**src/rtl/alu_ctrl_decoder_pkg.sv**
```systemverilog
// alu_ctrl_pkg: shared ALU-control encodings and the decoded-control record
package alu_ctrl_pkg;

    // ALU operation select driven to the ALU
    localparam logic [2:0] OP_ADD   = 3'b000;
    localparam logic [2:0] OP_SUB   = 3'b001;
    localparam logic [2:0] OP_AND   = 3'b010;
    localparam logic [2:0] OP_OR    = 3'b011;
    localparam logic [2:0] OP_NOTA  = 3'b100;
    localparam logic [2:0] OP_PASSA = 3'b101;
    localparam logic [2:0] OP_PASSB = 3'b110;

    // Operation classes issued by the main FSM
    localparam logic [2:0] ALUOP_ADD  = 3'b000;
    localparam logic [2:0] ALUOP_SUB  = 3'b001;
    localparam logic [2:0] ALUOP_FUNC = 3'b010;
    localparam logic [2:0] ALUOP_AND  = 3'b011;
    localparam logic [2:0] ALUOP_OR   = 3'b100;

    // Bit positions inside the one-hot C-type function field
    localparam int F_MOVETO   = 0;
    localparam int F_MOVEFROM = 1;
    localparam int F_ADD      = 2;
    localparam int F_SUB      = 3;
    localparam int F_AND      = 4;
    localparam int F_OR       = 5;
    localparam int F_NOT      = 6;
    localparam int F_NOP      = 7;
    localparam int F_RSVD     = 8;

    // Decoded control bundle: ALU select plus the two write qualifiers
    typedef struct packed {
        logic [2:0] op;
        logic       notnoop;
        logic       alucowr;
    } ctrl_t;

endpackage

```
**src/rtl/alu_ctrl_decoder_if.sv**
```systemverilog
// alu_ctrl_decoder_if: control-class/function inputs and decoded ALU controls
interface alu_ctrl_decoder_if;
    import alu_ctrl_pkg::*;

    logic [2:0] ALUop;
    logic [8:0] func;
    logic [2:0] op;
    logic       notnoop;
    logic       ALUCoWr;
    logic       illegal_func;

    // master: the main controller issuing the class and function field
    modport master (output ALUop, func, input op, notnoop, ALUCoWr, illegal_func);
    // slave: the decoder itself
    modport slave (input ALUop, func, output op, notnoop, ALUCoWr, illegal_func);

endinterface

```
**src/rtl/alu_ctrl_decoder_func_decode.sv**
```systemverilog
// func_decode: priority decode of the C-type function field, lowest set bit wins
module func_decode
    import alu_ctrl_pkg::*;
(
    input  logic [8:0] func_i,
    output ctrl_t      res_o,
    output logic       onehot_ok_o
);

    logic [7:0] f;

    assign f = func_i[7:0];
    // Legal only when exactly one of the defined bits is set and the reserved bit is clear
    assign onehot_ok_o = (f != 8'd0) && ((f & (f - 8'd1)) == 8'd0) && !func_i[F_RSVD];

    // Lowest set bit picks the operation; Nop or an empty field suppresses the write
    always_comb begin
        res_o = '{op: OP_ADD, notnoop: 1'b1, alucowr: 1'b0};
        if (f[F_MOVETO])        res_o = '{op: OP_PASSA, notnoop: 1'b1, alucowr: 1'b1};
        else if (f[F_MOVEFROM]) res_o.op = OP_PASSB;
        else if (f[F_ADD])      res_o.op = OP_ADD;
        else if (f[F_SUB])      res_o.op = OP_SUB;
        else if (f[F_AND])      res_o.op = OP_AND;
        else if (f[F_OR])       res_o.op = OP_OR;
        else if (f[F_NOT])      res_o.op = OP_NOTA;
        else                    res_o.notnoop = 1'b0;
    end

endmodule

```
**src/rtl/alu_ctrl_decoder.sv**
```systemverilog
// alu_ctrl_decoder: ALU-control decode for the accumulator datapath with an illegal-function status flag
module alu_ctrl_decoder
    import alu_ctrl_pkg::*;
#(
    parameter bit STICKY_ERR = 1'b1
) (
    input  logic                clk,
    input  logic                rst,
    alu_ctrl_decoder_if.slave   bus
);

    ctrl_t fres;
    logic  onehot_ok;
    logic  is_func;
    logic  bad;
    logic  illegal_q;
    logic  illegal_d;

    func_decode u_func_decode (
        .func_i      (bus.func),
        .res_o       (fres),
        .onehot_ok_o (onehot_ok)
    );

    assign is_func = (bus.ALUop == ALUOP_FUNC);
    assign bad     = is_func && !onehot_ok;

    // Class decode; unused classes fall back to ADD so every input yields a defined output
    always_comb begin
        bus.op      = is_func                  ? fres.op :
                      bus.ALUop == ALUOP_SUB   ? OP_SUB  :
                      bus.ALUop == ALUOP_AND   ? OP_AND  :
                      bus.ALUop == ALUOP_OR    ? OP_OR   : OP_ADD;
        bus.notnoop = is_func ? fres.notnoop : 1'b1;
        bus.ALUCoWr = is_func && fres.alucowr;
        illegal_d   = STICKY_ERR ? (illegal_q | bad) : bad;
    end

    // Error flag: either accumulates until reset or mirrors the last cycle's check
    always_ff @(posedge clk or posedge rst) begin
        if (rst) illegal_q <= 1'b0;
        else     illegal_q <= illegal_d;
    end

    assign bus.illegal_func = illegal_q;

endmodule

```
**src/flat_wrapper.sv**
```systemverilog
// flat-port wrapper written by rule: the top's interface ports become plain ports
module alu_ctrl_decoder_flat import alu_ctrl_pkg::*;
#(
    parameter bit STICKY_ERR = 1'b1
)
  (clk, rst, bus_ALUop, bus_func, bus_op, bus_notnoop, bus_ALUCoWr, bus_illegal_func);
  alu_ctrl_decoder_if bus_i ();
  input  logic clk;
  input  logic rst;
  input wire logic [$bits(bus_i.ALUop)-1:0] bus_ALUop;
  input wire logic [$bits(bus_i.func)-1:0] bus_func;
  output wire logic [$bits(bus_i.op)-1:0] bus_op;
  output wire logic [$bits(bus_i.notnoop)-1:0] bus_notnoop;
  output wire logic [$bits(bus_i.ALUCoWr)-1:0] bus_ALUCoWr;
  output wire logic [$bits(bus_i.illegal_func)-1:0] bus_illegal_func;
  assign bus_i.ALUop = bus_ALUop;
  assign bus_i.func = bus_func;
  assign bus_op = bus_i.op;
  assign bus_notnoop = bus_i.notnoop;
  assign bus_ALUCoWr = bus_i.ALUCoWr;
  assign bus_illegal_func = bus_i.illegal_func;
  alu_ctrl_decoder #(.STICKY_ERR(STICKY_ERR)) u_core (.clk(clk), .rst(rst), .bus(bus_i));
endmodule
```
**config.mk**
```make
export PLATFORM = asap7
export DESIGN_NAME = alu_ctrl_decoder_flat
export DESIGN_NICKNAME = d
export VERILOG_FILES = /design/src/rtl/alu_ctrl_decoder_pkg.sv /design/src/rtl/alu_ctrl_decoder_if.sv /design/src/rtl/alu_ctrl_decoder_func_decode.sv /design/src/rtl/alu_ctrl_decoder.sv /design/src/flat_wrapper.sv
export SDC_FILE = /design/constraint.sdc
export NUM_CORES = 1
export LEC_CHECK = 0
export BUFFER_PORTS_ARGS = -buffer_cell BUFx2_ASAP7_75t_R
export CORE_AREA = 1.5 1.5 5.6 5.8
export CORNER = TC
export DETAILED_ROUTE_END_ITERATION = 8
export DIE_AREA = 0 0 7.1 7.3
export PLACE_DENSITY = 0.63
export SETUP_SLACK_MARGIN = 20.0
export SLEW_MARGIN = 10
export SYNTH_ARGS = -nofsm -noshare
export SYNTH_HDL_FRONTEND = slang
export SYNTH_HIERARCHICAL = 1
export SYNTH_MINIMUM_KEEP_SIZE = 0
export SYNTH_SLANG_ARGS = --single-unit
```
**constraint.sdc**
```tcl
# times in ps, capacitances in fF
create_clock -name clk -period 300 [get_ports clk]
set_clock_uncertainty 10 [all_clocks]
set_input_delay 15 -clock clk [delete_from_list [all_inputs] [get_ports clk]]
set_output_delay 15 -clock clk [all_outputs]
set_load 2 [all_outputs]
```
==> reports/qor.yml, run 1 <==
status:
  status: "complete, no violations"
floorplanning:
  die_w_um: 7.100
  die_y_um: 7.300
  core_um2: 16.40
  start_util_pct: 26.40
  design.die.area_um2: 51.83
  rows: 15
  io_pins: 20
logic_synthesis:
  synthCells: 45
  synth_comb_area_leader: "simple AND/OR/NAND/NOR gates"
  synth-seq-cells: 1
  dominantRegCellSynth: "DFFASRHQNx1"
  synth_xor_area_share_pct: 3.704
  yosysWarnings: 34
  syn-num-nets: 59
  seq_area_frac_synth_pct: 8.754
  syn_area_per_cell_um2: 0.09622
  ys_async_sr_fraction_pct: 100.0
  synth_compound_area_share_pct: 29.63
  synth_simple_gate_area_share_pct: 40.40
  synth_area_um2: 4.330
  synthAdderAreaFrac_pct: 3.030
  ys_types: 23
clocking:
  clock_latency_ps: 0.05
  hold_buffers: 0
  cts_setup_buffers: 0
  cts_resized: 0
  clk_pin_slew_ps: 0.2
drt:
  wl_m4_um: 10
  drtIter0Drc: 19
  vias: 432
  dr.pass1.iters: 2
  wirelength_um: 104
  viasPerCell: 4.696
  final_antenna_net_count: 0
  wire_per_inst_um: 1.130
  drc: 0
  wl_m3_um: 38
  m2Wirelength_um: 49
power_and_ir_drop:
  power_density_nw_per_um2: 2909
  leakage_nw: 4.949
  peakVddDrop_v: 0.0004579
final_layout:
  drive_above_1_share_pct: 59.68
  layout_commonest_cell: "BUFx2"
  fin_nets: 78
  synthToLayoutAreaGrowth_pct: 48.83
  mostFrequentLayoutCells: "19 x BUFx2, 6 x INVx1, 4 x OA21x2"
  largest_register_ffs: 1
  diodes: 0
timing:
  tightest_slew_ps: 31.23
  finalCritPeriodShare_pct: 87.86
  setup-tns-final_ps: 0
  layout_min_cycle_time_ps: 263.6
  hold_slack_ps: 4.416
  rsz0062_at_grt: "no"
  maxSlewHeadroom_pct: 90.24
  timing.fmax_ghz: 3.794
  setup_viol: 0
  finalMaxSlewViolations: 0
  finalHoldViolCount: 0
global_route:
  grt_pass1_vias: 397
  grt_max_degree: 8
  grt_use_total_pct: 2.362
  grt_pass1_wl_um: 168
  grt.overflow.total: 0
setup_path:
  slowest_stage: "OR4x2"
  critical_path.max_fanout: 7
  arrival_ps: 227
  path_common_cell: "OR4x1"
  critPathRequiredTime_ps: 264
  critPathLaunchType: "input port"
  path_cells: "BUFx2 -> OR4x2 -> OR4x1 -> AND2x2 -> AND4x2 -> OR4x1 -> NAND2x1"
  path_class: "in2reg"
  end_kind: "flip-flop"
  max_stage_delay_ps: 58
flow_run:
  cap_violations: 0
placed_design:
  gp_congestion: 0.4573
  post-dp-hpwl_um: 93.80
  port_buffers: 19
worst_hold_path:
  hold_class: "in2async"
[power breakdown]
part | internal, mW | total (mW) | switching, mW
logic | 0.00790 | 0.0153 | 0.00738
clock network | 0 | 0 | 0
registers | 0.00346 | 0.00346 | 0
total | 0.0114 | 0.0187 | 0.00738
[worst max-delay path: cells and delay by family]
kind | cells | cell delay, ps
simple gates | 6 | 188
buf+inv | 1 | 23
[final timing paths]
check                                                to  slack (ps)  cells past startpoint               startpoint
worst max-delay path            u_core/bus.illegal_func          36                      7              bus_func[0]
worst min-delay path            u_core/bus.illegal_func           4                      2                      rst
worst max register to register  u_core/bus.illegal_func         187                      1  u_core/bus.illegal_func
worst min register to register  u_core/bus.illegal_func          46                      1  u_core/bus.illegal_func
max in group asynchronous       u_core/bus.illegal_func         264                      2                      rst
min in group clk                u_core/bus.illegal_func          40                      3             bus_ALUop[0]
[per-stage QoR]
stage	worst slack (ps)	cell area, um^2	util [%]	std cells	power, mW
final	36.41	6.444	39.29	92	0.01874
after global routing	29.87	6.444	39.29	92	0.01950
after CTS	35.84	6.444	39.29	92	0.01886
after detailed placement	36.71	6.444	39.29	92	0.01883
after global placement	38.50	6.444	39.29	92	0.01876
after floorplan	69.41	4.330	-	45	0.01229
[per-layer routing]
metal	global-route usage, %	vias up	part of all wire [%]
M1	-	189	-
M2	5.874	211	47
M3	3.783	26	37
M4	1.217	6	9.6
M5	0.6785	0	4.8
M6	0	0	0
M7	0	-	0
[cells by family after synthesis]
family	after synthesis
and+or+nand+nor	18
AOI/OAI and AO/OA	12
buffers and inverters	11
xor gates and xnor gates	1
adders and majority gates	1
DFF	1
other	1
[synth_stat cells, types with 2 or more instances]
master / count / area (um^2)
AND2x2: 3 / 0.2624
AO21x1: 3 / 0.2624
BUFx2: 2 / 0.1458
INVx1: 6 / 0.2624
INVx2: 3 / 0.1750
NOR2x1: 2 / 0.1750
OA21x2: 4 / 0.4082
OAI21x1: 3 / 0.3499
OR3x1: 2 / 0.1750
OR4x1: 3 / 0.3062
OR4x2: 2 / 0.2333
[cell type report]
class / count / area, um^2
Tap cell: 30 / 0.8748
Tie cell: 1 / 0.04374
Timing Repair Buffer: 19 / 1.385
Fill cell: 110 / 9.958
Sequential cell: 1 / 0.3791
Inverter: 9 / 0.4374
Multi-Input combinational cell: 32 / 3.324
Note: power is estimated with default switching activity, not from simulation.
==> run 2: changes to the inputs <==
--- a/config.mk
+++ b/config.mk
@@ -10,7 +10,7 @@
 export CORNER = TC
 export DETAILED_ROUTE_END_ITERATION = 8
 export DIE_AREA = 0 0 7.1 7.3
-export PLACE_DENSITY = 0.63
+export PLACE_DENSITY = 0.49
 export SETUP_SLACK_MARGIN = 20.0
 export SLEW_MARGIN = 10
 export SYNTH_ARGS = -nofsm -noshare
==> run 2 against run 1 <==
Against the previous run:
- flip-flop and latch count stayed put
- setup slack improved by 0.13 ps
- first-iteration DRC count is 63% lower
- cell count stayed put
- register-to-register slack got worse by 2 ps
- cell area unchanged
- worst hold slack improved by 0.34 ps
- routed wire length fell by 0.96%
- maximum frequency about the same
- global-route usage increased by 0.11 points
- highest routed layer unchanged
==> reports/qor.yml, run 2 (synthesis results as in run 1) <==
setup_path:
  timing.rr.start: "u_core/bus.illegal_func"
  critPathRequiredTime_ps: 263
  cpLargestDelayFamily: "simple AND/OR/NAND/NOR gates"
  r2r_slack_ps: 185
  path_cells: "BUFx2 -> OR4x2 -> OR4x1 -> AND2x2 -> AND4x2 -> OR4x1 -> NAND2x1"
  rr_endpoint: "u_core/bus.illegal_func"
  max_stage_delay_ps: 58
  critical_path.max_fanout: 7
  path_common_cell: "OR4x1"
  slowest_stage: "OR4x2"
  arrival_ps: 227
  worstRegToRegCells: 1
  critPathBufInv: 1
  path_class: "in2reg"
  end_kind: "flip-flop"
  critPathLaunchType: "input port"
timing:
  finalMaxSlewViolations: 0
  tightest_slew_ps: 32.12
  fin_ws_ps: 36.54
  finalHoldViolCount: 0
  layout_min_cycle_time_ps: 263.5
  setup-tns-final_ps: 0
  rsz0062_at_grt: "no"
  timing.fmax_ghz: 3.796
  maxSlewHeadroom_pct: 89.96
  setup_viol: 0
  finalCritPeriodShare_pct: 87.82
clocking:
  hold_buffers: 0
  cts_resized: 0
  clk_pin_slew_ps: 0.1
  clock_latency_ps: 0.04
  cts_setup_buffers: 0
placed_design:
  port_buffers: 19
  post-place-ws_ps: 36.78
  gp_congestion: 0.4834
  post-dp-hpwl_um: 96.60
drt:
  wirelength_um: 103
  drtIter0Drc: 7
  dr.pass1.iters: 2
  viasPerCell: 4.533
  vias: 417
  final_antenna_net_count: 0
  wire_per_inst_um: 1.120
  drc: 0
global_route:
  grt_pass1_vias: 464
  grt.overflow.total: 0
  grt_pass1_wl_um: 172
  grt_max_degree: 8
  grt_use_total_pct: 2.475
floorplanning:
  rows: 15
  die_w_um: 7.100
  core_um2: 16.40
  design.die.area_um2: 51.83
  start_util_pct: 26.40
  io_pins: 20
  die_y_um: 7.300
final_layout:
  drive_above_1_share_pct: 59.68
  synthToLayoutAreaGrowth_pct: 48.83
  n_fill_cell: 102
  layout_commonest_cell: "BUFx2"
  mostFrequentLayoutCells: "19 x BUFx2, 6 x INVx1, 4 x OA21x2"
  fin_nets: 78
  largest_register_ffs: 1
  diodes: 0
flow_run:
  cap_violations: 0
status:
  status: "complete, no violations"
power_and_ir_drop:
  peakVddDrop_v: 0.0005039
  power_density_nw_per_um2: 2901
  leakage_nw: 4.949
worst_hold_path:
  hold_class: "in2async"
==> run 2: power breakdown <==
| group | internal, mW | switching (mW) |
|---|---|---|
| Sequential | 0.00346 | 0 |
| Clock | 0 | 0 |
| Combinational | 0.00790 | 0.00733 |
==> run 2: stage by stage <==
stage	hold WS (ps)	std cells	area, um^2	power (mW)	util (%)
detailed placement	4.895	92	6.444	0.01889	39.29
finish	4.761	92	6.444	0.01869	39.29
global placement	4.705	92	6.444	0.01892	39.29
CTS	4.895	92	6.444	0.01890	39.29
global route	5.628	92	6.444	0.01963	39.29
floorplan	-12.63	45	4.330	0.01229	-
==> run 2: layout make-up <==
type | count | area [um^2] | share of cell area [%]
Timing Repair Buffer | 19 | 1.385 | 21.49
Tap cell | 30 | 0.8748 | 13.57
Inverter | 9 | 0.4374 | 6.787
Tie cell | 1 | 0.04374 | 0.6787
Sequential cell | 1 | 0.3791 | 5.882
Multi-Input combinational cell | 32 | 3.324 | 51.58
==> run 2: worst max-delay path by stage <==
stage / from / to / slack, ps / cells past startpoint
2_1_floorplan: bus_func[0] / u_core/bus.illegal_func / 69 / 6
3_3_place_gp: bus_func[0] / u_core/bus.illegal_func / 38 / 7
3_5_place_dp: bus_func[0] / u_core/bus.illegal_func / 37 / 7
4_1_cts: bus_func[0] / u_core/bus.illegal_func / 37 / 7
5_1_grt: bus_func[0] / u_core/bus.illegal_func / 31 / 7
6_report: bus_func[0] / u_core/bus.illegal_func / 37 / 7
==> run 2: metal layers <==
metal  global-route usage, %  wire (um)  up-vias
M7                         0          0        -
M6                         0          0        0
M5                     1.612         14        0
M4                     1.054         11       10
M3                     4.414         38       24
M2                     5.101         38      194
M1                         -          -      189
==> run 3: changes to the inputs <==
--- a/config.mk
+++ b/config.mk
@@ -6,15 +6,13 @@
 export NUM_CORES = 1
 export LEC_CHECK = 0
 export BUFFER_PORTS_ARGS = -buffer_cell BUFx2_ASAP7_75t_R
-export CORE_AREA = 1.5 1.5 5.6 5.8
+export CORE_AREA = 1 1 5.1 5.3
 export CORNER = TC
 export DETAILED_ROUTE_END_ITERATION = 8
-export DIE_AREA = 0 0 7.1 7.3
-export PLACE_DENSITY = 0.49
+export DIE_AREA = 0 0 6.1 6.3
+export PLACE_DENSITY = 0.47
 export SETUP_SLACK_MARGIN = 20.0
 export SLEW_MARGIN = 10
 export SYNTH_ARGS = -nofsm -noshare
 export SYNTH_HDL_FRONTEND = slang
-export SYNTH_HIERARCHICAL = 1
-export SYNTH_MINIMUM_KEEP_SIZE = 0
 export SYNTH_SLANG_ARGS = --single-unit
==> run 3 against run 2 <==
Against the previous run:
- setup slack improved by 40 ps
- sequential power barely moved
- register-to-register slack worse by 38 ps
- worst hold slack worse by 0.46 ps
- flip-flop and latch count is the same
- cell count up 1.1%
- core utilization is 1.7 points lower
- critical path type unchanged
- largest cell class unchanged
==> reports/qor.yml, run 3 <==
status:
  status: "complete, no violations"
drt:
  final_antenna_net_count: 0
  vias: 425
  viasPerCell: 4.570
  dr.pass1.iters: 2
  drc: 0
  wire_per_inst_um: 0.9892
  wirelength_um: 92
  drtIter0Drc: 7
final_layout:
  diodes: 0
  largest_register_ffs: 1
  drive_above_1_share_pct: 39.68
  synthToLayoutAreaGrowth_pct: 57.85
  mostFrequentLayoutCells: "19 x BUFx2, 10 x INVx1, 7 x AO21x1"
  layout_commonest_cell: "BUFx2"
  fin_nets: 79
  final_cells: 93
  n_fill_cell: 108
logic_synthesis:
  yosysMostFrequentCell: "INVx1"
  synth_area_um2: 3.907
  synth.area.top_cells: "AO21x1 16%, INVx1 11%, DFFASRHQNx1 9.7%"
  synth.top_cell.area_share_pct: 15.67
  synth-seq-cells: 1
  ys_types: 19
  seq_area_frac_synth_pct: 9.701
  yosysWarnings: 1
  syn_area_per_cell_um2: 0.08880
  synth.largest_area_cell: "AO21x1"
  synthTopCellsByCount: "10 x INVx1, 7 x AO21x1, 4 x NOR2x1"
  syn-num-nets: 58
  dominantRegCellSynth: "DFFASRHQNx1"
  synthCells: 44
  ys_async_sr_fraction_pct: 100.0
setup_path:
  arrival_ps: 195
  path_class: "in2reg"
  critPathLaunchType: "input port"
  critical_path.max_fanout: 5
  end_kind: "flip-flop"
  timing.rr.start: "u_core.bus.illegal_func"
  critPathRequiredTime_ps: 271
  startpoint: "bus_func[4]"
global_route:
  grt.overflow.total: 0
  grt_max_degree: 8
  grt_pass1_wl_um: 160
  grt_pass1_vias: 411
  grt_use_total_pct: 2.998
floorplanning:
  die_y_um: 6.300
  core_um2: 16.40
  rows: 15
  design.die.area_um2: 38.43
  start_util_pct: 23.82
  io_pins: 20
  die_w_um: 6.100
placed_design:
  port_buffers: 19
  placed_cells: 93
  gp_congestion: 0.4727
  post-dp-hpwl_um: 86.60
power_and_ir_drop:
  power.total_mw: 0.01683
  leakage_nw: 4.468
  power_density_nw_per_um2: 2729
  peakVddDrop_v: 0.0005012
timing:
  finalHoldViolCount: 0
  maxSlewHeadroom_pct: 89.08
  layout_min_cycle_time_ps: 223.9
  timing.fmax_ghz: 4.467
  tightest_slew_ps: 34.94
  setup_viol: 0
  rsz0062_at_grt: "no"
  finalCritPeriodShare_pct: 74.62
  setup-tns-final_ps: 0
  finalMaxSlewViolations: 0
flow_run:
  cap_violations: 0
clocking:
  cts_setup_buffers: 0
  hold_buffers: 0
  clock_latency_ps: 0.04
  clk_pin_slew_ps: 0.1
  cts_resized: 0
worst_hold_path:
  hold_class: "in2async"
## run 3: worst paths after layout
| kind | endpoint | cells after the start | slack [ps] |
|---|---|---|---|
| worst max-delay path | u_core.bus.illegal_func | 6 | 76 |
| min in group clk | u_core.bus.illegal_func | 4 | 53 |
| max in group asynchronous | u_core.bus.illegal_func | 2 | 264 |
| worst max register to register | u_core.bus.illegal_func | 3 | 147 |
| worst min register to register | u_core.bus.illegal_func | 2 | 66 |
| worst min-delay path | u_core.bus.illegal_func | 2 | 4 |
## run 3: metrics by stage
step / setup slack, ps / hold slack [ps] / area, um^2 / utilization (%)
6_report: 76.13 / 4.304 / 6.167 / 37.60
3_5_place_dp: 75.62 / 4.473 / 6.167 / 37.60
5_1_grt: 71.95 / 5.307 / 6.167 / 37.60
4_1_cts: 75.43 / 4.473 / 6.167 / 37.60
2_1_floorplan: 102.4 / -12.63 / 3.907 / -
3_3_place_gp: 76.15 / 4.436 / 6.167 / 37.60
## run 3: worst max-delay path: stages
cell    delay [ps]
BUFx2           20
OR5x1           57
OR4x1           40
AND5x1          23
AO32x1          31
INVx2            8
## run 3: cells by family (layout without fill, tap and decap cells)
kind of cell / Yosys count / count (layout) / synth area share [%]
AND/OR/NAND/NOR: 19 / 19 / 45.15
AO/OA/AOI/OAI: 11 / 11 / 27.99
other: 1 / 1 / 1.119
adder cells (fa/ha/maj): 1 / 1 / 3.358
flip-flops: 1 / 1 / 9.701
buffers and inverters: 11 / 30 / 12.69
## run 3: final cells by class
cell class | count | area, um^2 | share of cell area (%)
Inverter | 11 | 0.4957 | 8.038
Timing Repair Buffer | 19 | 1.385 | 22.46
Tap cell | 30 | 0.8748 | 14.18
Tie cell | 1 | 0.04374 | 0.7092
Sequential cell | 1 | 0.3791 | 6.147
Multi-Input combinational cell | 31 | 2.989 | 48.46
## run 3: power by group
part           internal (mW)  total (mW)  switching, mW
Clock                      0           0              0
Combinational        0.00670      0.0134        0.00667
Sequential           0.00346     0.00346              0
Total                 0.0102      0.0168        0.00667
## run 3: routing by layer
layer | vias up | routed length [um] | global-route usage (%) | part of all wire, %
M5 | 0 | 3 | 0.6529 | 3.3
M2 | 206 | 38 | 7.434 | 41
M6 | 0 | 0 | 0 | 0
M1 | 188 | - | - | -
M7 | - | 0 | 0 | 0
M4 | 5 | 13 | 1.606 | 14
M3 | 26 | 37 | 5.126 | 40
